<file path="src/rtl/stopwatch_pkg.sv">
// Shared types and constants for the stopwatch controller.
package stopwatch_pkg;

  typedef enum logic [1:0] {
    ST_IDLE  = 2'd0,
    ST_RUN   = 2'd1,
    ST_PAUSE = 2'd2
  } state_e;

  localparam logic [3:0] SEC_TENS_MAX     = 4'd5;
  localparam logic [3:0] ONES_MAX         = 4'd9;
  localparam int         TICK_DIV_DEFAULT = 100000000;

endpackage

</file>
<file path="src/rtl/stopwatch_ctrl_if.sv">
// Button pulses in, BCD display and status out; slave side is the controller.
interface stopwatch_ctrl_if;

  logic       start_stop_pulse;
  logic       clear_pulse;
  logic       lap_pulse;
  logic [3:0] min_tens;
  logic [3:0] min_ones;
  logic [3:0] sec_tens;
  logic [3:0] sec_ones;
  logic       running;
  logic       wrap_pulse;
  logic       lap_active;

  modport master (
    output start_stop_pulse, clear_pulse, lap_pulse,
    input  min_tens, min_ones, sec_tens, sec_ones, running, wrap_pulse, lap_active
  );

  modport slave (
    input  start_stop_pulse, clear_pulse, lap_pulse,
    output min_tens, min_ones, sec_tens, sec_ones, running, wrap_pulse, lap_active
  );

endinterface

</file>
<file path="src/rtl/stopwatch_ctrl_bcd_digit.sv">
// One BCD digit of the stopwatch count; carry is combinational so digits chain in one cycle.
module bcd_digit #(
  parameter logic [3:0] MAX = 4'd9
) (
  input  logic       clk,
  input  logic       rst,
  input  logic       inc_en,
  input  logic       clr,
  output logic [3:0] value,
  output logic       carry
);

  logic [3:0] value_q, value_d;

  always_comb begin
    value_d = value_q;
    if (clr) begin
      value_d = '0;
    end else if (inc_en) begin
      value_d = (value_q == MAX) ? 4'd0 : value_q + 4'd1;
    end
  end

  always_ff @(posedge clk or posedge rst) begin
    if (rst) begin
      value_q <= '0;
    end else begin
      value_q <= value_d;
    end
  end

  assign value = value_q;
  assign carry = inc_en && (value_q == MAX);

endmodule

</file>
<file path="src/rtl/stopwatch_ctrl.sv">
// Stopwatch FSM, 1 Hz prescaler and MM:SS BCD count.
// Optional display freeze (lap) enabled by defining STOPWATCH_LAP_EN.
module stopwatch_ctrl
  import stopwatch_pkg::*;
#(
  parameter int TICK_DIV = TICK_DIV_DEFAULT,
  parameter int PRESC_W  = 27
) (
  input  logic               clk,
  input  logic               rst,
  stopwatch_ctrl_if.slave    sw
);

  localparam logic [PRESC_W-1:0] PRESC_LAST = PRESC_W'(TICK_DIV - 1);

  state_e             state_q, state_d;
  logic [PRESC_W-1:0] presc_q, presc_d;
  logic               running_q, running_d;
  logic               wrap_q, wrap_d;
  logic               tick;
  logic [3:0]         c_sec_ones, c_sec_tens, c_min_ones, c_min_tens;
  logic               cy_sec_ones, cy_sec_tens, cy_min_ones, cy_min_tens;

  // Clear takes priority over a coincident tick, so no carry reaches the digits.
  assign tick = (state_q == ST_RUN) && (presc_q == PRESC_LAST) && !sw.clear_pulse;

  always_comb begin
    state_d = state_q;
    presc_d = presc_q;
    case (state_q)
      ST_IDLE: begin
        if (sw.start_stop_pulse) begin
          state_d = ST_RUN;
          presc_d = '0;
        end
      end
      ST_RUN: begin
        presc_d = (presc_q == PRESC_LAST) ? '0 : presc_q + PRESC_W'(1);
        if (sw.start_stop_pulse) state_d = ST_PAUSE;
      end
      ST_PAUSE: begin
        if (sw.start_stop_pulse) state_d = ST_RUN;
      end
      default: begin
        state_d = ST_IDLE;
        presc_d = '0;
      end
    endcase
    if (sw.clear_pulse) begin
      state_d = ST_IDLE;
      presc_d = '0;
    end
    running_d = (state_d == ST_RUN);
    wrap_d    = cy_min_tens;
  end

  always_ff @(posedge clk or posedge rst) begin
    if (rst) begin
      state_q   <= ST_IDLE;
      presc_q   <= '0;
      running_q <= 1'b0;
      wrap_q    <= 1'b0;
    end else begin
      state_q   <= state_d;
      presc_q   <= presc_d;
      running_q <= running_d;
      wrap_q    <= wrap_d;
    end
  end

  bcd_digit #(.MAX(ONES_MAX)) u_sec_ones (
    .clk(clk), .rst(rst), .inc_en(tick), .clr(sw.clear_pulse),
    .value(c_sec_ones), .carry(cy_sec_ones)
  );

  bcd_digit #(.MAX(SEC_TENS_MAX)) u_sec_tens (
    .clk(clk), .rst(rst), .inc_en(cy_sec_ones), .clr(sw.clear_pulse),
    .value(c_sec_tens), .carry(cy_sec_tens)
  );

  bcd_digit #(.MAX(ONES_MAX)) u_min_ones (
    .clk(clk), .rst(rst), .inc_en(cy_sec_tens), .clr(sw.clear_pulse),
    .value(c_min_ones), .carry(cy_min_ones)
  );

  bcd_digit #(.MAX(SEC_TENS_MAX)) u_min_tens (
    .clk(clk), .rst(rst), .inc_en(cy_min_ones), .clr(sw.clear_pulse),
    .value(c_min_tens), .carry(cy_min_tens)
  );

  assign sw.running    = running_q;
  assign sw.wrap_pulse = wrap_q;

`ifdef STOPWATCH_LAP_EN
  logic        lap_q, lap_d;
  logic [15:0] snap_q, snap_d;
  logic [15:0] live;

  assign live = {c_min_tens, c_min_ones, c_sec_tens, c_sec_ones};

  always_comb begin
    lap_d  = lap_q;
    snap_d = snap_q;
    if (sw.clear_pulse) begin
      lap_d = 1'b0;
    end else if (state_q == ST_RUN) begin
      if (sw.start_stop_pulse) begin
        lap_d = 1'b0;
      end else if (sw.lap_pulse) begin
        lap_d = !lap_q;
        if (!lap_q) snap_d = live;
      end
    end
  end

  always_ff @(posedge clk or posedge rst) begin
    if (rst) begin
      lap_q  <= 1'b0;
      snap_q <= '0;
    end else begin
      lap_q  <= lap_d;
      snap_q <= snap_d;
    end
  end

  assign {sw.min_tens, sw.min_ones, sw.sec_tens, sw.sec_ones} = lap_q ? snap_q : live;
  assign sw.lap_active = lap_q;
`else
  logic unused_lap_pulse;
  assign unused_lap_pulse = sw.lap_pulse;

  assign sw.min_tens   = c_min_tens;
  assign sw.min_ones   = c_min_ones;
  assign sw.sec_tens   = c_sec_tens;
  assign sw.sec_ones   = c_sec_ones;
  assign sw.lap_active = 1'b0;
`endif

endmodule

</file>
<file path="src/flat_wrapper.sv">
// flat-port wrapper written by rule: the top's interface ports become plain ports
module stopwatch_ctrl_flat import stopwatch_pkg::*;
#(
  parameter int TICK_DIV = TICK_DIV_DEFAULT,
  parameter int PRESC_W  = 27
)
  (clk, rst, sw_start_stop_pulse, sw_clear_pulse, sw_lap_pulse, sw_min_tens, sw_min_ones, sw_sec_tens, sw_sec_ones, sw_running, sw_wrap_pulse, sw_lap_active);
  stopwatch_ctrl_if sw_i ();
  input  logic clk;
  input  logic rst;
  input wire logic [$bits(sw_i.start_stop_pulse)-1:0] sw_start_stop_pulse;
  input wire logic [$bits(sw_i.clear_pulse)-1:0] sw_clear_pulse;
  input wire logic [$bits(sw_i.lap_pulse)-1:0] sw_lap_pulse;
  output wire logic [$bits(sw_i.min_tens)-1:0] sw_min_tens;
  output wire logic [$bits(sw_i.min_ones)-1:0] sw_min_ones;
  output wire logic [$bits(sw_i.sec_tens)-1:0] sw_sec_tens;
  output wire logic [$bits(sw_i.sec_ones)-1:0] sw_sec_ones;
  output wire logic [$bits(sw_i.running)-1:0] sw_running;
  output wire logic [$bits(sw_i.wrap_pulse)-1:0] sw_wrap_pulse;
  output wire logic [$bits(sw_i.lap_active)-1:0] sw_lap_active;
  assign sw_i.start_stop_pulse = sw_start_stop_pulse;
  assign sw_i.clear_pulse = sw_clear_pulse;
  assign sw_i.lap_pulse = sw_lap_pulse;
  assign sw_min_tens = sw_i.min_tens;
  assign sw_min_ones = sw_i.min_ones;
  assign sw_sec_tens = sw_i.sec_tens;
  assign sw_sec_ones = sw_i.sec_ones;
  assign sw_running = sw_i.running;
  assign sw_wrap_pulse = sw_i.wrap_pulse;
  assign sw_lap_active = sw_i.lap_active;
  stopwatch_ctrl #(.TICK_DIV(TICK_DIV), .PRESC_W(PRESC_W)) u_core (.clk(clk), .rst(rst), .sw(sw_i));
endmodule
</file>
<file path="config.mk">
export PLATFORM = asap7
export DESIGN_NAME = stopwatch_ctrl_flat
export DESIGN_NICKNAME = d
export VERILOG_FILES = /design/src/rtl/stopwatch_pkg.sv /design/src/rtl/stopwatch_ctrl_if.sv /design/src/rtl/stopwatch_ctrl_bcd_digit.sv /design/src/rtl/stopwatch_ctrl.sv /design/src/flat_wrapper.sv
export SDC_FILE = /design/constraint.sdc
export NUM_CORES = 1
export LEC_CHECK = 0
export ABC_CLOCK_PERIOD_IN_PS = 330
export BUFFER_PORTS_ARGS = -buffer_cell BUFx2_ASAP7_75t_R
export CAP_MARGIN = 10
export CORE_MARGIN = 1.2
export CORE_UTILIZATION = 54
export CORNER = TC
export CTS_CLUSTER_SIZE = 25
export DETAILED_ROUTE_END_ITERATION = 8
export PLACE_DENSITY_LB_ADDON = 0.05
export SETUP_SLACK_MARGIN = 20.0
export SKIP_CTS_REPAIR_TIMING = 1
export SLEW_MARGIN = 10
export SYNTH_ARGS = -nofsm -noshare
export SYNTH_HDL_FRONTEND = slang
export SYNTH_SLANG_ARGS = --single-unit
</file>
<file path="constraint.sdc">
# times in ps, capacitances in fF
create_clock -name clk -period 330 [get_ports clk]
set_clock_uncertainty 20 [all_clocks]
set_input_delay 66 -clock clk [delete_from_list [all_inputs] [get_ports clk]]
set_output_delay 66 -clock clk [all_outputs]
set_load 5 [all_outputs]
</file>
# Word level (Yosys, flattened, before mapping)

Index checks and enable logic that the tools add are counted.

Register bits: 47
Input bits: 5
Word-level logic and storage cells: 57

$add $sub $neg: 5
Equality and inequality tests: 10
Muxes and demuxes: 20
Reduce and logical (&&, ||, !) cells: 14

Operators by type and width:

| kind                                                 | number |
|---|---|
| two-way mux 27 bit                                   | 3 |
| one-hot mux 27 bit (3 select lines)                  | 1 |
| two-way mux 4 bit                                    | 12 |
| adder 27 x 1 -> 27 bit (second input constant)       | 1 |
| equality test 27 bit (second input constant)         | 1 |
| adder 4 x 1 -> 4 bit (second input constant)         | 4 |
| equality test 4 x 3 -> 1 bit (second input constant) | 2 |
| equality test 4 bit (second input constant)          | 2 |
| nonzero test 2 bit                                   | 4 |
| logical AND 1 bit                                    | 6 |
| two-way mux 2 bit                                    | 3 |
| equality test 2 x 1 -> 1 bit (second input constant) | 2 |
| one-hot mux 2 bit (2 select lines)                   | 1 |
| inequality test 3 bit (second input constant)        | 1 |
| equality test 2 bit (second input constant)          | 1 |
| zero test 2 bit                                      | 1 |
| inequality test 2 bit (second input constant)        | 1 |
| AND reduction 2 bit                                  | 1 |
| OR reduction 2 bit                                   | 1 |
| zero test 1 bit                                      | 1 |

# Longest topological paths before layout

Gate-level depths: netlist (run 1).

Depth after elaboration: 8
Mapped depth: 8
Gate-level depth less buffers: 6

# Hierarchy

Synthesis (run 1) repeated with hierarchy kept, for this count alone.

Cell total of the unflattened synthesis: 267
Area, all modules: 38.404 µm²

Modules (own cells, without submodules):

| module                             | instances | cells each | area an instance (µm²) |
|---|---|---|---|
| stopwatch_ctrl                     | 1         | 153        | 23.620 |
| bcd_digit at u_core.u_min_ones ... | 2         | 29         | 3.703 |
| bcd_digit at u_core.u_min_tens ... | 2         | 28         | 3.689 |

# Worst setup path after synthesis (run 1)

Ideal clock, no wire load.

Kind: flip-flop to flip-flop
From: register u_core.presc_q[6]
To: register u_core.u_sec_ones.value_q[3], in the netlist u_core.u_sec_ones.value[3]
Setup time: 24.1 ps
Arrival time: 315.3 ps
Required time: 285.9 ps
Slack: -29.4 ps
Cell stages (with the launch flop): 8
Cells stage by stage: DFFASRHQNx1 -> OR4x2 -> OR4x1 -> OR5x1 -> BUFx6f -> OR4x1 -> AO21x1 -> AOI21x1

Word-level cells in the longest chain between the ends: 4

RTL lines:

| what                                | RTL line                       | text |
|---|---|---|
| start: declaration                  | stopwatch_ctrl.sv:17           | `logic [PRESC_W-1:0] presc_q, presc_d;` |
| start signal: assignment            | stopwatch_ctrl.sv:65           | `presc_q <= presc_d;` |
| equality test 27 bit                | stopwatch_ctrl.sv:25           | `assign tick = (state_q == ST_RUN) && (presc_q == PRESC_LAST) && !sw.clear_pulse;` |
| logical AND 1 bit (2 in a row)      | stopwatch_ctrl.sv:25           |  |
| nonzero test 2 bit (no source line) | n/a                            |  |
| end signal: assignment              | stopwatch_ctrl_bcd_digit.sv:28 | `value_q <= value_d;` |
| end: declaration                    | stopwatch_ctrl_bcd_digit.sv:13 | `logic [3:0] value_q, value_d;` |

Every way passes these cells.
A chain may end at the register's enable or synchronous reset.

# Final worst setup path (run 1)

From: register u_core.presc_q[2]
To: register u_core.u_min_tens.value_q[3], in the netlist u_core.u_min_tens.value[3]

Word-level cells in the longest chain between the ends: 7

RTL lines:

| what                                | RTL line                       | text |
|---|---|---|
| equality test 27 bit                | stopwatch_ctrl.sv:25           |  |
| logical AND 1 bit (2 in a row)      | stopwatch_ctrl.sv:25           |  |
| logical AND 1 bit (3 in a row)      | stopwatch_ctrl_bcd_digit.sv:33 | `assign carry = inc_en && (value_q == MAX);` |
| nonzero test 2 bit (no source line) | n/a                            |  |
| end signal: assignment              | stopwatch_ctrl_bcd_digit.sv:28 |  |
| end: declaration                    | stopwatch_ctrl_bcd_digit.sv:13 |  |

Every way passes these cells.

==> results of run 1 <==
==> layout make-up <==
class,count,share of cell area (%)
multi-input cells,174,37.3
flip-flops and latches,46,36.4
repair buffers,83,15.0
tie cells,47,4.29
well taps,60,3.65
inverters,23,2.25
clock buffers,7,1.06
clock inverters,1,0.152
==> worst min path at each step <==
stage	to	slack, ps	depth (start not counted)
6_report	u_core.sw.running	16	3
5_1_grt	u_core.sw.running	13	3
4_1_cts	u_core.sw.running	-1	2
3_5_place_dp	u_core.u_min_ones.value[2]	42	1
3_3_place_gp	u_core.u_min_ones.value[2]	42	1
2_1_floorplan	u_core.u_min_ones.value[2]	39	1
==> sequential cells by signal, summed over array words and instances, names as in the netlist <==
name and flops:
u_core.presc_q 27, u_core.u_min_tens.value 4, u_core.sw.running 1, u_core.u_sec_tens.value 4
u_core.u_sec_ones.value 4, u_core.state_q 1, u_core.u_min_ones.value 4, u_core.sw.wrap_pulse 1
==> worst min-delay path, cell delays in order <==
cell                 delay (ps)
BUFx2_ASAP7_75t_R            13
BUFx2_ASAP7_75t_R            21
AOI21x1_ASAP7_75t_R          10
==> Yosys cell counts <==
library cell             count
AND5x1_ASAP7_75t_R           2
NOR2x1_ASAP7_75t_R           6
AO31x2_ASAP7_75t_R           2
AOI21x1_ASAP7_75t_R         11
AO21x1_ASAP7_75t_R           6
OR3x1_ASAP7_75t_R           24
BUFx3_ASAP7_75t_R            4
OAI21x1_ASAP7_75t_R         11
NOR2x2_ASAP7_75t_R           1
TIELOx1_ASAP7_75t_R          1
XOR2x2_ASAP7_75t_R           3
XNOR2x1_ASAP7_75t_R          2
DFFASRHQNx1_ASAP7_75t_R     46
OA21x2_ASAP7_75t_R           5
XNOR2x2_ASAP7_75t_R          2
INVx1_ASAP7_75t_R           20
OR4x1_ASAP7_75t_R            8
AND2x2_ASAP7_75t_R          10
INVx2_ASAP7_75t_R            3
OR5x1_ASAP7_75t_R            6
BUFx2_ASAP7_75t_R            4
AND3x2_ASAP7_75t_R           1
OR4x2_ASAP7_75t_R            7
AND4x2_ASAP7_75t_R           1
NOR3x1_ASAP7_75t_R           2
OA211x2_ASAP7_75t_R          3
AND3x1_ASAP7_75t_R          24
BUFx6f_ASAP7_75t_R           1
OR2x2_ASAP7_75t_R            7
TIEHIx1_ASAP7_75t_R          1
BUFx4f_ASAP7_75t_R           1
NAND2x1_ASAP7_75t_R         26
AND4x1_ASAP7_75t_R           3
==> cells by family after synthesis <==
kind of cell,after synthesis,synth area share (%)
compound gates,38,11.9
xor+xnor,7,3.11
buf+inv,33,5.27
flops,46,47.0
other cells,2,0.236
simple gates,128,32.5
==> per-stage QoR <==
stage | total power, mW | TNS, ps | util [%] | std cells
final | 0.200 | -352 | 72.1 | 441
after global routing | 0.207 | -616 | 72.1 | 441
after CTS | 0.200 | -379 | 70.8 | 432
after detailed placement | 0.128 | -204 | 69.9 | 424
after global placement | 0.128 | -145 | 69.9 | 424
after floorplan | 0.124 | -193 | - | 299
==> per-layer routing <==
metal  GRT usage, %  up-vias
M1                -     1087
M2             18.3     1587
M3             15.2      145
M4             2.08       20
M5             2.12        0
M6                0        0
M7                0        -
==> where the power goes <==
group / switching, mW / leakage [nW] / internal [mW]
combinational: 0.0210 / 34.2 / 0.0104
sequential: 0.00156 / 6.50 / 0.0916
clock: 0.0528 / 0.554 / 0.0227
==> impl_results.html, run 1 <==
<table>
<tr><th>Metric</th><th>Value</th></tr>
<tr><th colspan="2">Clock tree</th></tr>
<tr><td>Clock latency at the later pin of the worst-skew pair</td><td>roughly 56 ps</td></tr>
<tr><td>Clock tree from TritonCTS</td><td>built</td></tr>
<tr><td>Clock slew at the register clock pins of the worst setup and hold paths</td><td>just over 40 ps</td></tr>
<tr><td>Sink count of the clock tree</td><td>46</td></tr>
<tr><td>Number of buffers created by CTS</td><td>5</td></tr>
<tr><td>CTS root buf</td><td>BUFx2_ASAP7_75t_R</td></tr>
<tr><td>Clock H-tree levels</td><td>2</td></tr>
<tr><td>Maximum count of clock buffers along a single path</td><td>2</td></tr>
<tr><th colspan="2">Die</th></tr>
<tr><td>Area of the core</td><td>approximately 66 µm²</td></tr>
<tr><td>Die Footprint</td><td>approximately 110 µm²</td></tr>
<tr><td>Initial Util</td><td>a little under three fifths</td></tr>
<tr><td>Y dimension of the die</td><td>~11 µm</td></tr>
<tr><td>Horizontal die dimension</td><td>around 11 µm</td></tr>
<tr><td>Number of top-level pins</td><td>24</td></tr>
<tr><td>Number of rows created at floorplan</td><td>30</td></tr>
<tr><th colspan="2">Pwr</th></tr>
<tr><td>Worst ir drop on vdd</td><td>between 1.5 and 2 mV</td></tr>
<tr><td>Pwr Density</td><td>approximately 4200 nW/µm²</td></tr>
<tr><td>Leak pwr</td><td>approximately 41 nW</td></tr>
<tr><th colspan="2">STA</th></tr>
<tr><td>Worst-case headroom to the max-slew limit</td><td>a little under two fifths</td></tr>
<tr><td>Final worst-path cycle share</td><td>108%</td></tr>
<tr><td>Count of endpoints failing hold in the final timing report</td><td>0</td></tr>
<tr><td>Hold WS</td><td>15.8 ps</td></tr>
<tr><td>Post-route setup slack</td><td>-26.9 ps</td></tr>
<tr><td>Worst slew pin tran</td><td>198 ps</td></tr>
<tr><td>Number of max-slew violations in the final report</td><td>0</td></tr>
<tr><td>Post-layout minimum cycle time</td><td>around 360 ps</td></tr>
<tr><td>RSZ-0062 raised after global routing</td><td>yes</td></tr>
<tr><td>Fmax</td><td>2.80 GHz</td></tr>
<tr><td>Setup-violating endpoint count in the final report</td><td>37</td></tr>
<tr><th colspan="2">Yosys</th></tr>
<tr><td>Synthesis warning total</td><td>1</td></tr>
<tr><td>Cells after Synth</td><td>roughly 250</td></tr>
<tr><td>Share of the yosys chip area belonging to registers</td><td>47.0%</td></tr>
<tr><td>Distinct cell type count after synthesis</td><td>33</td></tr>
<tr><td>Cell taking the most area after synthesis</td><td>DFFASRHQNx1_ASAP7_75t_R</td></tr>
<tr><td>Flop and latch count out of synthesis</td><td>46</td></tr>
<tr><td>Leading post-synthesis cells by cell area</td><td>DFFASRHQNx1_ASAP7_75t_R, NAND2x1_ASAP7_75t_R, AND3x1_ASAP7_75t_R</td></tr>
<tr><td>Syn_area_per_cell</td><td>between 0.1 and 0.15 µm²</td></tr>
<tr><td>Top-area cell type share of the netlist area</td><td>a little under half</td></tr>
<tr><td>Post-synthesis instance area</td><td>37.1 µm²</td></tr>
<tr><th colspan="2">Routing</th></tr>
<tr><td>Routed WL</td><td>between 600 and 700 µm</td></tr>
<tr><td>Via-to-Cell Ratio</td><td>approximately 6.4</td></tr>
<tr><td>M4 wire length</td><td>between 60 and 70 µm</td></tr>
<tr><td>DRC violations left</td><td>0</td></tr>
<tr><td>Initial DRC Count</td><td>35</td></tr>
<tr><td>Routed M3 length</td><td>347 µm</td></tr>
<tr><td>Post-route antenna net violation count</td><td>0</td></tr>
<tr><td>Number of iterations in the first detailed-routing pass</td><td>3</td></tr>
<tr><td>M2 Routed Length</td><td>roughly 270 µm</td></tr>
<tr><td>Highest metal layer used by the detailed router</td><td>M5</td></tr>
<tr><td>Vias after detailed routing</td><td>between 2000 and 3000</td></tr>
<tr><td>Post-DR wirelength/cell</td><td>roughly 1.6 µm</td></tr>
<tr><th colspan="2">GRT</th></tr>
<tr><td>GRT Resource Usage Total</td><td>slightly below 8%</td></tr>
<tr><td>Sum of overflow across all layers after global routing</td><td>0</td></tr>
<tr><td>Number of global-route vias before repair</td><td>around 2600</td></tr>
<tr><td>Pin count of the biggest net entering global routing</td><td>47</td></tr>
<tr><td>Wire length of the first global-routing pass</td><td>about 1.1 mm</td></tr>
<tr><th colspan="2">Finish</th></tr>
<tr><td>Layout cell share with drive strength beyond 1</td><td>between 30% and 40%</td></tr>
<tr><td>Most used cells in the layout excluding fill and tap cells</td><td>BUFx3_ASAP7_75t_R, DFFASRHQNx1_ASAP7_75t_R, TIEHIx1_ASAP7_75t_R</td></tr>
<tr><td>Footprint of the multi-input gates</td><td>about 18 µm²</td></tr>
<tr><td>Number of diodes</td><td>0</td></tr>
<tr><td>Number of nets in the final layout</td><td>slightly below 400</td></tr>
<tr><td>Syn-to-layout area delta</td><td>29.3%</td></tr>
<tr><td>Most common cell after layout, fill and taps aside</td><td>BUFx3_ASAP7_75t_R</td></tr>
<tr><td>Layout fillers</td><td>roughly 400</td></tr>
<tr><td>Register area</td><td>about 17 µm²</td></tr>
<tr><td>Non-Filler Cell Area, Final</td><td>about 48 µm²</td></tr>
<tr><th colspan="2">Place</th></tr>
<tr><td>Placed standard-cell area</td><td>about 46 µm²</td></tr>
<tr><td>Last weighted congestion value of the routability-driven placer</td><td>0.560</td></tr>
<tr><td>Sum of net half-perimeters after detailed placement</td><td>514 µm</td></tr>
<tr><td>Count of buffers from port buffering</td><td>21</td></tr>
<tr><td>Setup Slack @ Placement</td><td>-20.3 ps</td></tr>
<tr><th colspan="2">Run status</th></tr>
<tr><td>Result of the run</td><td>complete, but fails checks</td></tr>
<tr><td>Failing checks</td><td>negative setup slack</td></tr>
<tr><th colspan="2">Critical path</th></tr>
<tr><td>Startpoint Class</td><td>register</td></tr>
<tr><td>Worst-path cell with the longest stage delay</td><td>DFFASRHQNx1_ASAP7_75t_R</td></tr>
<tr><td>End point of the critical path</td><td>u_core.u_min_tens.value[3]</td></tr>
<tr><td>Critical path depth in cells</td><td>6</td></tr>
<tr><td>CP peak stage delay</td><td>around 68 ps</td></tr>
<tr><td>Type of the worst setup path</td><td>register to register</td></tr>
<tr><td>Critical path required time</td><td>roughly 350 ps</td></tr>
<tr><td>Cell repeated most along the worst path</td><td>OR4x2_ASAP7_75t_R</td></tr>
<tr><td>Sum of buffers and inverters on the critical path</td><td>0</td></tr>
<tr><td>Worst reg2reg setup slack</td><td>-27 ps</td></tr>
<tr><td>CP arrival</td><td>approximately 380 ps</td></tr>
<tr><td>Cell breakdown of the critical path</td><td>OR4x2 &gt; OR4x1 &gt; OR4x2 &gt; OR5x1 &gt; OAI21x1 &gt; AND3x2</td></tr>
<tr><td>Kind of cell with the highest combined delay on the critical path</td><td>simple AND/OR/NAND/NOR gates</td></tr>
<tr><td>R2R depth</td><td>6</td></tr>
<tr><td>Critical path capture point type</td><td>register</td></tr>
<tr><td>Capture point of the worst reg-to-reg path</td><td>u_core.u_min_tens.value[3]</td></tr>
<tr><td>Crit-path max FO</td><td>4</td></tr>
<tr><td>Worst reg2reg path startpoint</td><td>u_core.presc_q[2]</td></tr>
<tr><td>Launch point of the critical path</td><td>u_core.presc_q[2]</td></tr>
<tr><th colspan="2">Flow run</th></tr>
<tr><td>Total of max-cap violations</td><td>0</td></tr>
<tr><th colspan="2">Hold path</th></tr>
<tr><td>Kind of path behind the tightest hold check</td><td>input pin to register</td></tr>
<tr><td>Min-Delay Startpoint</td><td>sw_clear_pulse</td></tr>
</table>
No activity file was read; power rests on OpenSTA's default activity.
==> inputs of run 2 (changes only) <==
- TNS_END_PERCENT: not set -> 10
==> run 2 against run 1 <==
Effect of this change:
- final cell count fell by 1.6%
- wire length fell by 4.7%
- the run still ends with negative setup slack unresolved
- first-iteration DRC count fell by 14%
- largest cell class unchanged
- sequential cell count did not move
- via count fell by 3.5%
- core utilization fell by 0.70 points
- sequential power barely moved
- largest power group is now clock
- cell area fell by 0.97%
- critical path depth did not move
==> impl_results.html, run 2 (same netlist as run 1, synthesis figures left out) <==
<table>
<tr><th>Metric</th><th>Value</th></tr>
<tr><th colspan="2">Run status</th></tr>
<tr><td>Result of the run</td><td>complete, but fails checks (unchanged)</td></tr>
<tr><td>Failing checks</td><td>negative setup slack (unchanged)</td></tr>
<tr><th colspan="2">Pwr</th></tr>
<tr><td>Power share of the sequential group</td><td>43.0% (was 46.6%)</td></tr>
<tr><td>Net switching power of the design</td><td>0.0745 mW (was 0.0754 mW)</td></tr>
<tr><td>Portion of total power attributed to combinational logic</td><td>13.8% (was 15.7%)</td></tr>
<tr><td>Proportion of power drawn by the clock network</td><td>43.2% (was 37.7%)</td></tr>
<tr><td>Design internal power</td><td>0.142 mW (was 0.125 mW)</td></tr>
<tr><td>Sw frac</td><td>34.3% (was 37.7%)</td></tr>
<tr><td>Leak pwr</td><td>40.2 nW (was 41.2 nW)</td></tr>
<tr><td>Total power</td><td>0.217 mW (was 0.200 mW)</td></tr>
<tr><td>Worst ir drop on vdd</td><td>2.16 mV (was 1.61 mV)</td></tr>
<tr><td>Pwr Density</td><td>4570 nW/µm² (was 4170 nW/µm²)</td></tr>
<tr><th colspan="2">STA</th></tr>
<tr><td>Fmax</td><td>2.83 GHz (was 2.80 GHz)</td></tr>
<tr><td>RSZ-0062 raised after global routing</td><td>yes (unchanged)</td></tr>
<tr><td>Worst slew pin tran</td><td>196 ps (was 198 ps)</td></tr>
<tr><td>Setup Total Neg Slack</td><td>-172 ps (was -352 ps)</td></tr>
<tr><td>Post-layout minimum cycle time</td><td>354 ps (was 357 ps)</td></tr>
<tr><td>Setup-violating endpoint count in the final report</td><td>24 (was 37)</td></tr>
<tr><td>Worst-case headroom to the max-slew limit</td><td>38.6% (was 38.3%)</td></tr>
<tr><td>Number of max-slew violations in the final report</td><td>0 (unchanged)</td></tr>
<tr><td>Final worst-path cycle share</td><td>107% (was 108%)</td></tr>
<tr><td>Post-route setup slack</td><td>-23.6 ps (was -26.9 ps)</td></tr>
<tr><td>Count of endpoints failing hold in the final timing report</td><td>0 (unchanged)</td></tr>
<tr><th colspan="2">Finish</th></tr>
<tr><td>Most used cells in the layout excluding fill and tap cells</td><td>BUFx3_ASAP7_75t_R, DFFASRHQNx1_ASAP7_75t_R, TIEHIx1_ASAP7_75t_R (unchanged)</td></tr>
<tr><td>Non-Filler Cell Area, Final</td><td>47.5 µm² (was 48.0 µm²)</td></tr>
<tr><td>Syn-to-layout area delta</td><td>28.1% (was 29.3%)</td></tr>
<tr><td>Number of diodes</td><td>0 (unchanged)</td></tr>
<tr><td>Max reg flops</td><td>27 (unchanged)</td></tr>
<tr><td>Most common cell after layout, fill and taps aside</td><td>BUFx3_ASAP7_75t_R (unchanged)</td></tr>
<tr><td>Register with the most flip-flops</td><td>u_core.presc_q (unchanged)</td></tr>
<tr><td>Layout cell share with drive strength beyond 1</td><td>35.3% (was 36.5%)</td></tr>
<tr><td>Number of nets in the final layout</td><td>378 (was 385)</td></tr>
<tr><th colspan="2">Clock tree</th></tr>
<tr><td>Number of buffers created by CTS</td><td>5 (unchanged)</td></tr>
<tr><td>Maximum count of clock buffers along a single path</td><td>2 (unchanged)</td></tr>
<tr><td>Clock latency at the later pin of the worst-skew pair</td><td>56 ps (about the same)</td></tr>
<tr><td>Clock slew at the register clock pins of the worst setup and hold paths</td><td>40 ps (was 41 ps)</td></tr>
<tr><td>Sink count of the clock tree</td><td>46 (unchanged)</td></tr>
<tr><td>Clock tree from TritonCTS</td><td>built (unchanged)</td></tr>
<tr><td>CTS root buf</td><td>BUFx2_ASAP7_75t_R (unchanged)</td></tr>
<tr><td>Clock H-tree levels</td><td>2 (unchanged)</td></tr>
<tr><th colspan="2">Routing</th></tr>
<tr><td>Initial DRC Count</td><td>30 (was 35)</td></tr>
<tr><td>Post-route antenna net violation count</td><td>0 (unchanged)</td></tr>
<tr><td>Routed WL</td><td>665 µm (was 698 µm)</td></tr>
<tr><td>Post-DR wirelength/cell</td><td>1.53 µm (was 1.58 µm)</td></tr>
<tr><td>Vias after detailed routing</td><td>2739 (was 2839)</td></tr>
<tr><td>Via-to-Cell Ratio</td><td>6.31 (was 6.44)</td></tr>
<tr><td>Number of iterations in the first detailed-routing pass</td><td>3 (unchanged)</td></tr>
<tr><td>DRC violations left</td><td>0 (unchanged)</td></tr>
<tr><th colspan="2">Critical path</th></tr>
<tr><td>Capture point of the worst reg-to-reg path</td><td>u_core.u_min_tens.value[3] (unchanged)</td></tr>
<tr><td>Critical path capture point type</td><td>register (unchanged)</td></tr>
<tr><td>R2R depth</td><td>6 (unchanged)</td></tr>
<tr><td>Launch point of the critical path</td><td>u_core.presc_q[7] (was u_core.presc_q[2])</td></tr>
<tr><td>Worst reg2reg path startpoint</td><td>u_core.presc_q[7] (was u_core.presc_q[2])</td></tr>
<tr><td>CP arrival</td><td>375 ps (was 378 ps)</td></tr>
<tr><td>Critical path required time</td><td>351 ps (about the same)</td></tr>
<tr><td>Crit-path max FO</td><td>4 (unchanged)</td></tr>
<tr><td>Startpoint Class</td><td>register (unchanged)</td></tr>
<tr><td>Type of the worst setup path</td><td>register to register (unchanged)</td></tr>
<tr><td>End point of the critical path</td><td>u_core.u_min_tens.value[3] (unchanged)</td></tr>
<tr><td>Worst reg2reg setup slack</td><td>-24 ps (was -27 ps)</td></tr>
<tr><th colspan="2">Die</th></tr>
<tr><td>Number of top-level pins</td><td>24 (unchanged)</td></tr>
<tr><td>Area of the core</td><td>66.5 µm² (unchanged)</td></tr>
<tr><td>Y dimension of the die</td><td>10.7 µm (unchanged)</td></tr>
<tr><td>Number of rows created at floorplan</td><td>30 (unchanged)</td></tr>
<tr><td>Horizontal die dimension</td><td>10.7 µm (unchanged)</td></tr>
<tr><td>Die Footprint</td><td>114 µm² (unchanged)</td></tr>
<tr><td>Initial Util</td><td>55.8% (unchanged)</td></tr>
<tr><th colspan="2">Flow run</th></tr>
<tr><td>Total of max-cap violations</td><td>0 (unchanged)</td></tr>
<tr><th colspan="2">GRT</th></tr>
<tr><td>GRT Resource Usage Total</td><td>7.52% (was 7.71%)</td></tr>
<tr><td>Sum of overflow across all layers after global routing</td><td>0 (unchanged)</td></tr>
<tr><td>Number of global-route vias before repair</td><td>2493 (was 2579)</td></tr>
<tr><td>Pin count of the biggest net entering global routing</td><td>47 (unchanged)</td></tr>
<tr><td>Wire length of the first global-routing pass</td><td>1.11 mm (was 1.15 mm)</td></tr>
<tr><th colspan="2">Place</th></tr>
<tr><td>Placed standard-cell area</td><td>46.1 µm² (was 46.5 µm²)</td></tr>
<tr><td>Sum of net half-perimeters after detailed placement</td><td>506 µm (was 514 µm)</td></tr>
<tr><td>Last weighted congestion value of the routability-driven placer</td><td>0.535 (was 0.560)</td></tr>
<tr><td>Count of buffers from port buffering</td><td>21 (unchanged)</td></tr>
<tr><th colspan="2">Hold path</th></tr>
<tr><td>Kind of path behind the tightest hold check</td><td>input pin to register (unchanged)</td></tr>
</table>
-- run 2: worst min-delay path by stage --
stage,from,end,slack [ps],cells past startpoint
floorplan,u_core.u_min_ones.value[2],u_core.u_min_ones.value[2],39,1
global placement,u_core.u_min_ones.value[2],u_core.u_min_ones.value[2],42,1
detailed placement,u_core.u_min_ones.value[2],u_core.u_min_ones.value[2],42,1
CTS,sw_clear_pulse,u_core.sw.running,-4,2
global route,sw_clear_pulse,u_core.sw.running,11,3
finish,sw_clear_pulse,u_core.sw.running,13,3
-- run 2: stage by stage --
step | instances | util, % | hold slack (ps) | setup WS (ps)
final | 434 | 71.4 | 13.2 | -23.6
after global routing | 434 | 71.4 | 11.1 | -29.6
after CTS | 428 | 70.5 | -3.83 | -26.5
after detailed placement | 420 | 69.3 | 42.4 | -20.5
after global placement | 420 | 69.3 | 42.0 | -16.8
after floorplan | 299 | - | 38.9 | -22.3
-- run 2: final cells by class --
cell class	count	area, µm²
tie cells	47	2.06
clock buffers	8	0.816
fillers	363	19.0
well taps	60	1.75
flip-flops and latches	46	17.4
inverters	23	1.06
repair buffers	77	6.65
multi-input cells	173	17.7
-- run 2: per-layer routing --
layer	track usage, %	vias to the layer above	routed length [µm]	share of wire [%]
M5	2.27	0	17	2.6
M6	0	0	0	0
M4	2.12	18	54	8.1
M3	15.0	129	332	50
M2	17.4	1522	261	39
M1	-	1070	-	-
M7	0	-	0	0
-- run 2: critical path, cell delays in order, from the launching register on --
cell and delay, ps:
DFFASRHQNx1_ASAP7_75t_R 69, OR4x2_ASAP7_75t_R 51, OR4x1_ASAP7_75t_R 42, OR4x2_ASAP7_75t_R 51, OR5x1_ASAP7_75t_R 61, OAI21x1_ASAP7_75t_R 16
AND3x2_ASAP7_75t_R 29
-- run 2: power by group through the flow --
stage               Combinational (mW)  Sequential (mW)  Clock [mW]
detailed placement              0.0297           0.0968           0
floorplan                       0.0227           0.0973           0
CTS                             0.0298           0.0932      0.0938
global route                    0.0319           0.0933      0.0984
global placement                0.0297           0.0968           0
finish                          0.0300           0.0932      0.0938
==> inputs of run 3 (changes only) <==
- SKIP_CTS_REPAIR_TIMING: 1 -> not set
- SLEW_MARGIN: 10 -> not set
- SYNTH_HIERARCHICAL: not set -> 1
- SYNTH_MINIMUM_KEEP_SIZE: not set -> 0
==> run 3 against run 2 <==
Effect of this change:
- the flow still finishes with violations (negative setup slack)
- die area is 2.8% higher
- area after synthesis grew 3.5%
- register-to-register slack lost 120 ps
- first-iteration DRC count grew 140%
- sequential power decreased by 2.6%
- clock-buffer cell count fell by 1
==> impl_results.html, run 3 <==
<table>
<tr><th>Metric</th><th>Value</th></tr>
<tr><th colspan="2">Run status</th></tr>
<tr><td>Result of the run</td><td>complete, but fails checks (unchanged)</td></tr>
<tr><td>Failing checks</td><td>negative setup slack (unchanged)</td></tr>
<tr><th colspan="2">Clock tree</th></tr>
<tr><td>Clock H-tree levels</td><td>2 (unchanged)</td></tr>
<tr><td>Sink count of the clock tree</td><td>46 (unchanged)</td></tr>
<tr><td>Clock slew at the register clock pins of the worst setup and hold paths</td><td>42 ps (was 40 ps)</td></tr>
<tr><td>Maximum count of clock buffers along a single path</td><td>2 (unchanged)</td></tr>
<tr><td>Clock latency at the later pin of the worst-skew pair</td><td>56 ps (about the same)</td></tr>
<tr><td>Clock tree from TritonCTS</td><td>built (unchanged)</td></tr>
<tr><td>Number of buffers created by CTS</td><td>5 (unchanged)</td></tr>
<tr><td>CTS root buf</td><td>BUFx2_ASAP7_75t_R (unchanged)</td></tr>
<tr><th colspan="2">Routing</th></tr>
<tr><td>Number of iterations in the first detailed-routing pass</td><td>2 (was 3)</td></tr>
<tr><td>Vias after detailed routing</td><td>2870 (was 2739)</td></tr>
<tr><td>Post-DR wirelength/cell</td><td>1.52 µm (was 1.53 µm)</td></tr>
<tr><td>DRC violations left</td><td>0 (unchanged)</td></tr>
<tr><td>Via-to-Cell Ratio</td><td>6.41 (was 6.31)</td></tr>
<tr><td>Initial DRC Count</td><td>72 (was 30)</td></tr>
<tr><td>Post-route antenna net violation count</td><td>0 (unchanged)</td></tr>
<tr><td>Routed WL</td><td>681 µm (was 665 µm)</td></tr>
<tr><th colspan="2">Critical path</th></tr>
<tr><td>Crit-path max FO</td><td>5 (was 4)</td></tr>
<tr><td>Sum of buffers and inverters on the critical path</td><td>2 (was 0)</td></tr>
<tr><td>Cell breakdown of the critical path</td><td>OR5x1 &gt; INVx1 &gt; AND4x1 &gt; AND4x1 &gt; AND2x4 &gt; AND4x2 &gt; AND5x2 &gt; AND2x4 &gt; AND4x2 &gt; INVx2 &gt; OR5x1 &gt; OAI21x1 (was OR4x2 &gt; OR4x1 &gt; OR4x2 &gt; OR5x1 &gt; OAI21x1 &gt; AND3x2)</td></tr>
<tr><td>Launch point of the critical path</td><td>u_core/presc_q[14] (was u_core.presc_q[7])</td></tr>
<tr><td>Critical path required time</td><td>350 ps (was 351 ps)</td></tr>
<tr><td>Capture point of the worst reg-to-reg path</td><td>u_core/u_min_tens/value[2] (was u_core.u_min_tens.value[3])</td></tr>
<tr><td>Type of the worst setup path</td><td>register to register (unchanged)</td></tr>
<tr><td>Critical path capture point type</td><td>register (unchanged)</td></tr>
<tr><td>Startpoint Class</td><td>register (unchanged)</td></tr>
<tr><td>Kind of cell with the highest combined delay on the critical path</td><td>simple AND/OR/NAND/NOR gates (unchanged)</td></tr>
<tr><td>Critical path depth in cells</td><td>12 (was 6)</td></tr>
<tr><td>CP peak stage delay</td><td>70 ps (was 69 ps)</td></tr>
<tr><td>CP arrival</td><td>495 ps (was 375 ps)</td></tr>
<tr><td>Worst reg2reg setup slack</td><td>-146 ps (was -24 ps)</td></tr>
<tr><td>R2R depth</td><td>12 (was 6)</td></tr>
<tr><td>Worst reg2reg path startpoint</td><td>u_core/presc_q[14] (was u_core.presc_q[7])</td></tr>
<tr><td>Worst-path cell with the longest stage delay</td><td>DFFASRHQNx1_ASAP7_75t_R (unchanged)</td></tr>
<tr><td>End point of the critical path</td><td>u_core/u_min_tens/value[2] (was u_core.u_min_tens.value[3])</td></tr>
<tr><th colspan="2">GRT</th></tr>
<tr><td>Sum of overflow across all layers after global routing</td><td>0 (unchanged)</td></tr>
<tr><td>GRT Resource Usage Total</td><td>7.23% (was 7.52%)</td></tr>
<tr><td>Number of global-route vias before repair</td><td>2648 (was 2493)</td></tr>
<tr><td>Pin count of the biggest net entering global routing</td><td>31 (was 47)</td></tr>
<tr><td>Wire length of the first global-routing pass</td><td>1.17 mm (was 1.11 mm)</td></tr>
<tr><th colspan="2">Finish</th></tr>
<tr><td>Register with the most flip-flops</td><td>u_core/presc_q (was u_core.presc_q)</td></tr>
<tr><td>Number of diodes</td><td>0 (unchanged)</td></tr>
<tr><td>Layout cell share with drive strength beyond 1</td><td>43.0% (was 35.3%)</td></tr>
<tr><td>Max reg flops</td><td>27 (unchanged)</td></tr>
<tr><td>Number of nets in the final layout</td><td>392 (was 378)</td></tr>
<tr><td>Most common cell after layout, fill and taps aside</td><td>BUFx3_ASAP7_75t_R (unchanged)</td></tr>
<tr><td>Non-Filler Cell Area, Final</td><td>49.0 µm² (was 47.5 µm²)</td></tr>
<tr><td>Syn-to-layout area delta</td><td>27.6% (was 28.1%)</td></tr>
<tr><td>Layout fillers</td><td>384 (was 363)</td></tr>
<tr><td>Most used cells in the layout excluding fill and tap cells</td><td>BUFx3_ASAP7_75t_R, DFFASRHQNx1_ASAP7_75t_R, TIEHIx1_ASAP7_75t_R (unchanged)</td></tr>
<tr><th colspan="2">Yosys</th></tr>
<tr><td>Syn_area_per_cell</td><td>0.144 µm² (was 0.146 µm²)</td></tr>
<tr><td>Top_reg_cell synth</td><td>DFFASRHQNx1_ASAP7_75t_R (unchanged)</td></tr>
<tr><td>Async SR Flop Fraction</td><td>100% (unchanged)</td></tr>
<tr><td>Post-synthesis instance area</td><td>38.4 µm² (was 37.1 µm²)</td></tr>
<tr><td>Leading post-synthesis cells by cell area</td><td>DFFASRHQNx1_ASAP7_75t_R, OAI21x1_ASAP7_75t_R, OA211x2_ASAP7_75t_R (was DFFASRHQNx1_ASAP7_75t_R, NAND2x1_ASAP7_75t_R, AND3x1_ASAP7_75t_R)</td></tr>
<tr><td>Synthesis warning total</td><td>37 (was 1)</td></tr>
<tr><td>Commonest cells in the synthesized netlist</td><td>DFFASRHQNx1_ASAP7_75t_R, INVx1_ASAP7_75t_R, OAI21x1_ASAP7_75t_R (was DFFASRHQNx1_ASAP7_75t_R, NAND2x1_ASAP7_75t_R, AND3x1_ASAP7_75t_R, OR3x1_ASAP7_75t_R, INVx1_ASAP7_75t_R)</td></tr>
<tr><td>Cells after Synth</td><td>267 (was 254)</td></tr>
<tr><td>Share of the yosys chip area belonging to registers</td><td>45.4% (was 47.0%)</td></tr>
<tr><td>Cell taking the most area after synthesis</td><td>DFFASRHQNx1_ASAP7_75t_R (unchanged)</td></tr>
<tr><td>Flop and latch count out of synthesis</td><td>46 (unchanged)</td></tr>
<tr><td>Top-area cell type share of the netlist area</td><td>45.4% (was 47.0%)</td></tr>
<tr><td>Distinct cell type count after synthesis</td><td>37 (was 33)</td></tr>
<tr><td>Leading cell type by number of instances after synthesis</td><td>DFFASRHQNx1_ASAP7_75t_R (unchanged)</td></tr>
<tr><th colspan="2">Pwr</th></tr>
<tr><td>Total power</td><td>0.213 mW (was 0.217 mW)</td></tr>
<tr><td>Leak pwr</td><td>44.1 nW (was 40.2 nW)</td></tr>
<tr><td>Pwr Density</td><td>4340 nW/µm² (was 4570 nW/µm²)</td></tr>
<tr><td>Worst ir drop on vdd</td><td>1.66 mV (was 2.16 mV)</td></tr>
<tr><th colspan="2">STA</th></tr>
<tr><td>Post-route setup slack</td><td>-146 ps (was -23.6 ps)</td></tr>
<tr><td>RSZ-0062 raised after global routing</td><td>yes (unchanged)</td></tr>
<tr><td>Number of max-slew violations in the final report</td><td>0 (unchanged)</td></tr>
<tr><td>Count of endpoints failing hold in the final timing report</td><td>0 (unchanged)</td></tr>
<tr><td>Post-layout minimum cycle time</td><td>476 ps (was 354 ps)</td></tr>
<tr><td>Final worst-path cycle share</td><td>144% (was 107%)</td></tr>
<tr><td>Worst slew pin tran</td><td>87.6 ps (was 196 ps)</td></tr>
<tr><td>Setup-violating endpoint count in the final report</td><td>24 (unchanged)</td></tr>
<tr><td>Worst-case headroom to the max-slew limit</td><td>72.6% (was 38.6%)</td></tr>
<tr><td>Fmax</td><td>2.10 GHz (was 2.83 GHz)</td></tr>
<tr><td>Setup Total Neg Slack</td><td>-1445 ps (was -172 ps)</td></tr>
<tr><th colspan="2">Die</th></tr>
<tr><td>Y dimension of the die</td><td>10.8 µm (was 10.7 µm)</td></tr>
<tr><td>Horizontal die dimension</td><td>10.8 µm (was 10.7 µm)</td></tr>
<tr><td>Initial Util</td><td>56.6% (was 55.8%)</td></tr>
<tr><td>Number of rows created at floorplan</td><td>30 (unchanged)</td></tr>
<tr><td>Die Footprint</td><td>117 µm² (was 114 µm²)</td></tr>
<tr><td>Number of top-level pins</td><td>24 (unchanged)</td></tr>
<tr><td>Area of the core</td><td>67.8 µm² (was 66.5 µm²)</td></tr>
<tr><th colspan="2">Place</th></tr>
<tr><td>Count of buffers from port buffering</td><td>21 (unchanged)</td></tr>
<tr><td>Last weighted congestion value of the routability-driven placer</td><td>0.529 (was 0.535)</td></tr>
<tr><td>Placed standard-cell area</td><td>47.5 µm² (was 46.1 µm²)</td></tr>
<tr><td>Sum of net half-perimeters after detailed placement</td><td>526 µm (was 506 µm)</td></tr>
<tr><th colspan="2">Flow run</th></tr>
<tr><td>Total of max-cap violations</td><td>0 (unchanged)</td></tr>
<tr><th colspan="2">Hold path</th></tr>
<tr><td>Kind of path behind the tightest hold check</td><td>input pin to async pin (was input pin to register)</td></tr>
</table>
-- run 3: cell count changes after synthesis, sizes merged, moves of 8 or more --
| cell | previous run | this run |
|---|---|---|
| AOI21 | 11 | 3 |
| INV | 23 | 40 |
| NAND2 | 26 | 9 |
| OA211 | 3 | 13 |
| OAI21 | 11 | 20 |
| OR3 | 24 | 15 |
-- run 3: cell families (layout without fill, tap and decap cells) --
kind of cell / after synthesis / in the layout / share of synthesized area [%]
compound gates: 54 / 54 / 16.1
other cells: 6 / 47 / 0.683
buf+inv: 49 / 129 / 7.74
flops: 46 / 46 / 45.4
simple gates: 101 / 101 / 25.5
xor+xnor: 11 / 11 / 4.59
-- run 3: worst min path at each step --
stage | startpoint | to | slack [ps] | cells past startpoint
after global placement | u_core/presc_q[16] | u_core/presc_q[16] | 53 | 2
after global routing | rst | u_core/u_min_ones/value[3] | 8 | 3
after detailed placement | u_core/presc_q[16] | u_core/presc_q[16] | 54 | 2
after floorplan | rst | u_core/u_min_ones/value[0] | 33 | 1
final | rst | u_core/u_min_tens/value[3] | 11 | 3
after CTS | rst | u_core/u_min_tens/value[0] | 10 | 3
-- run 3: worst register-to-register path, stage delays in order (launching register included) --
cell and delay [ps]:
DFFASRHQNx1_ASAP7_75t_R 70, OR5x1_ASAP7_75t_R 54, INVx1_ASAP7_75t_R 12, AND4x1_ASAP7_75t_R 39, AND4x1_ASAP7_75t_R 39, AND2x4_ASAP7_75t_R 22, AND4x2_ASAP7_75t_R 35, AND5x2_ASAP7_75t_R 35
AND2x4_ASAP7_75t_R 20, AND4x2_ASAP7_75t_R 41, INVx2_ASAP7_75t_R 12, OR5x1_ASAP7_75t_R 50, OAI21x1_ASAP7_75t_R 10
-- run 3: timing repair --
action	in CTS	in global routing
hold buffers	1	0
pin swaps	26	6
resized for setup	2	2
hold endpoints to repair	16	0
endpoints found under the setup margin	31	34
setup buffers	3	2
-- run 3: metal layers --
layer / wire length (µm) / GRT usage [%] / up-vias
M1: - / - / 1108
M2: 286 / 17.5 / 1589
M3: 320 / 14.1 / 151
M4: 55 / 1.60 / 22
M5: 18 / 2.00 / 0
M6: 0 / 0 / 0
M7: 0 / 0 / -
-- run 3: through the flow --
step	utilization, %	setup slack (ps)	hold slack, ps	instances
3_5_place_dp	70.1	-155	54.3	434
5_1_grt	72.3	-155	7.84	448
6_report	72.3	-146	11.2	448
3_3_place_gp	70.1	-149	53.4	434
4_1_cts	71.9	-148	9.92	446
2_1_floorplan	-	-183	33.5	308
-- run 3: where the power goes --
part | internal, mW | switching, mW
sequential | 0.0902 | 0.000603
combinational | 0.00850 | 0.0180
clock | 0.0421 | 0.0532
total | 0.141 | 0.0718
-- run 3: area by class of cell --
type | instances | area (µm²) | area share (%)
Sequential cell | 46 | 17.4 | 35.6
Timing Repair Buffer | 81 | 6.88 | 14.0
Multi-Input combinational cell | 166 | 17.9 | 36.6
Tie cell | 47 | 2.06 | 4.20
Clock buffer | 7 | 0.773 | 1.58
Tap cell | 60 | 1.75 | 3.57
Clock inverter | 1 | 0.0729 | 0.149
Inverter | 40 | 2.10 | 4.28
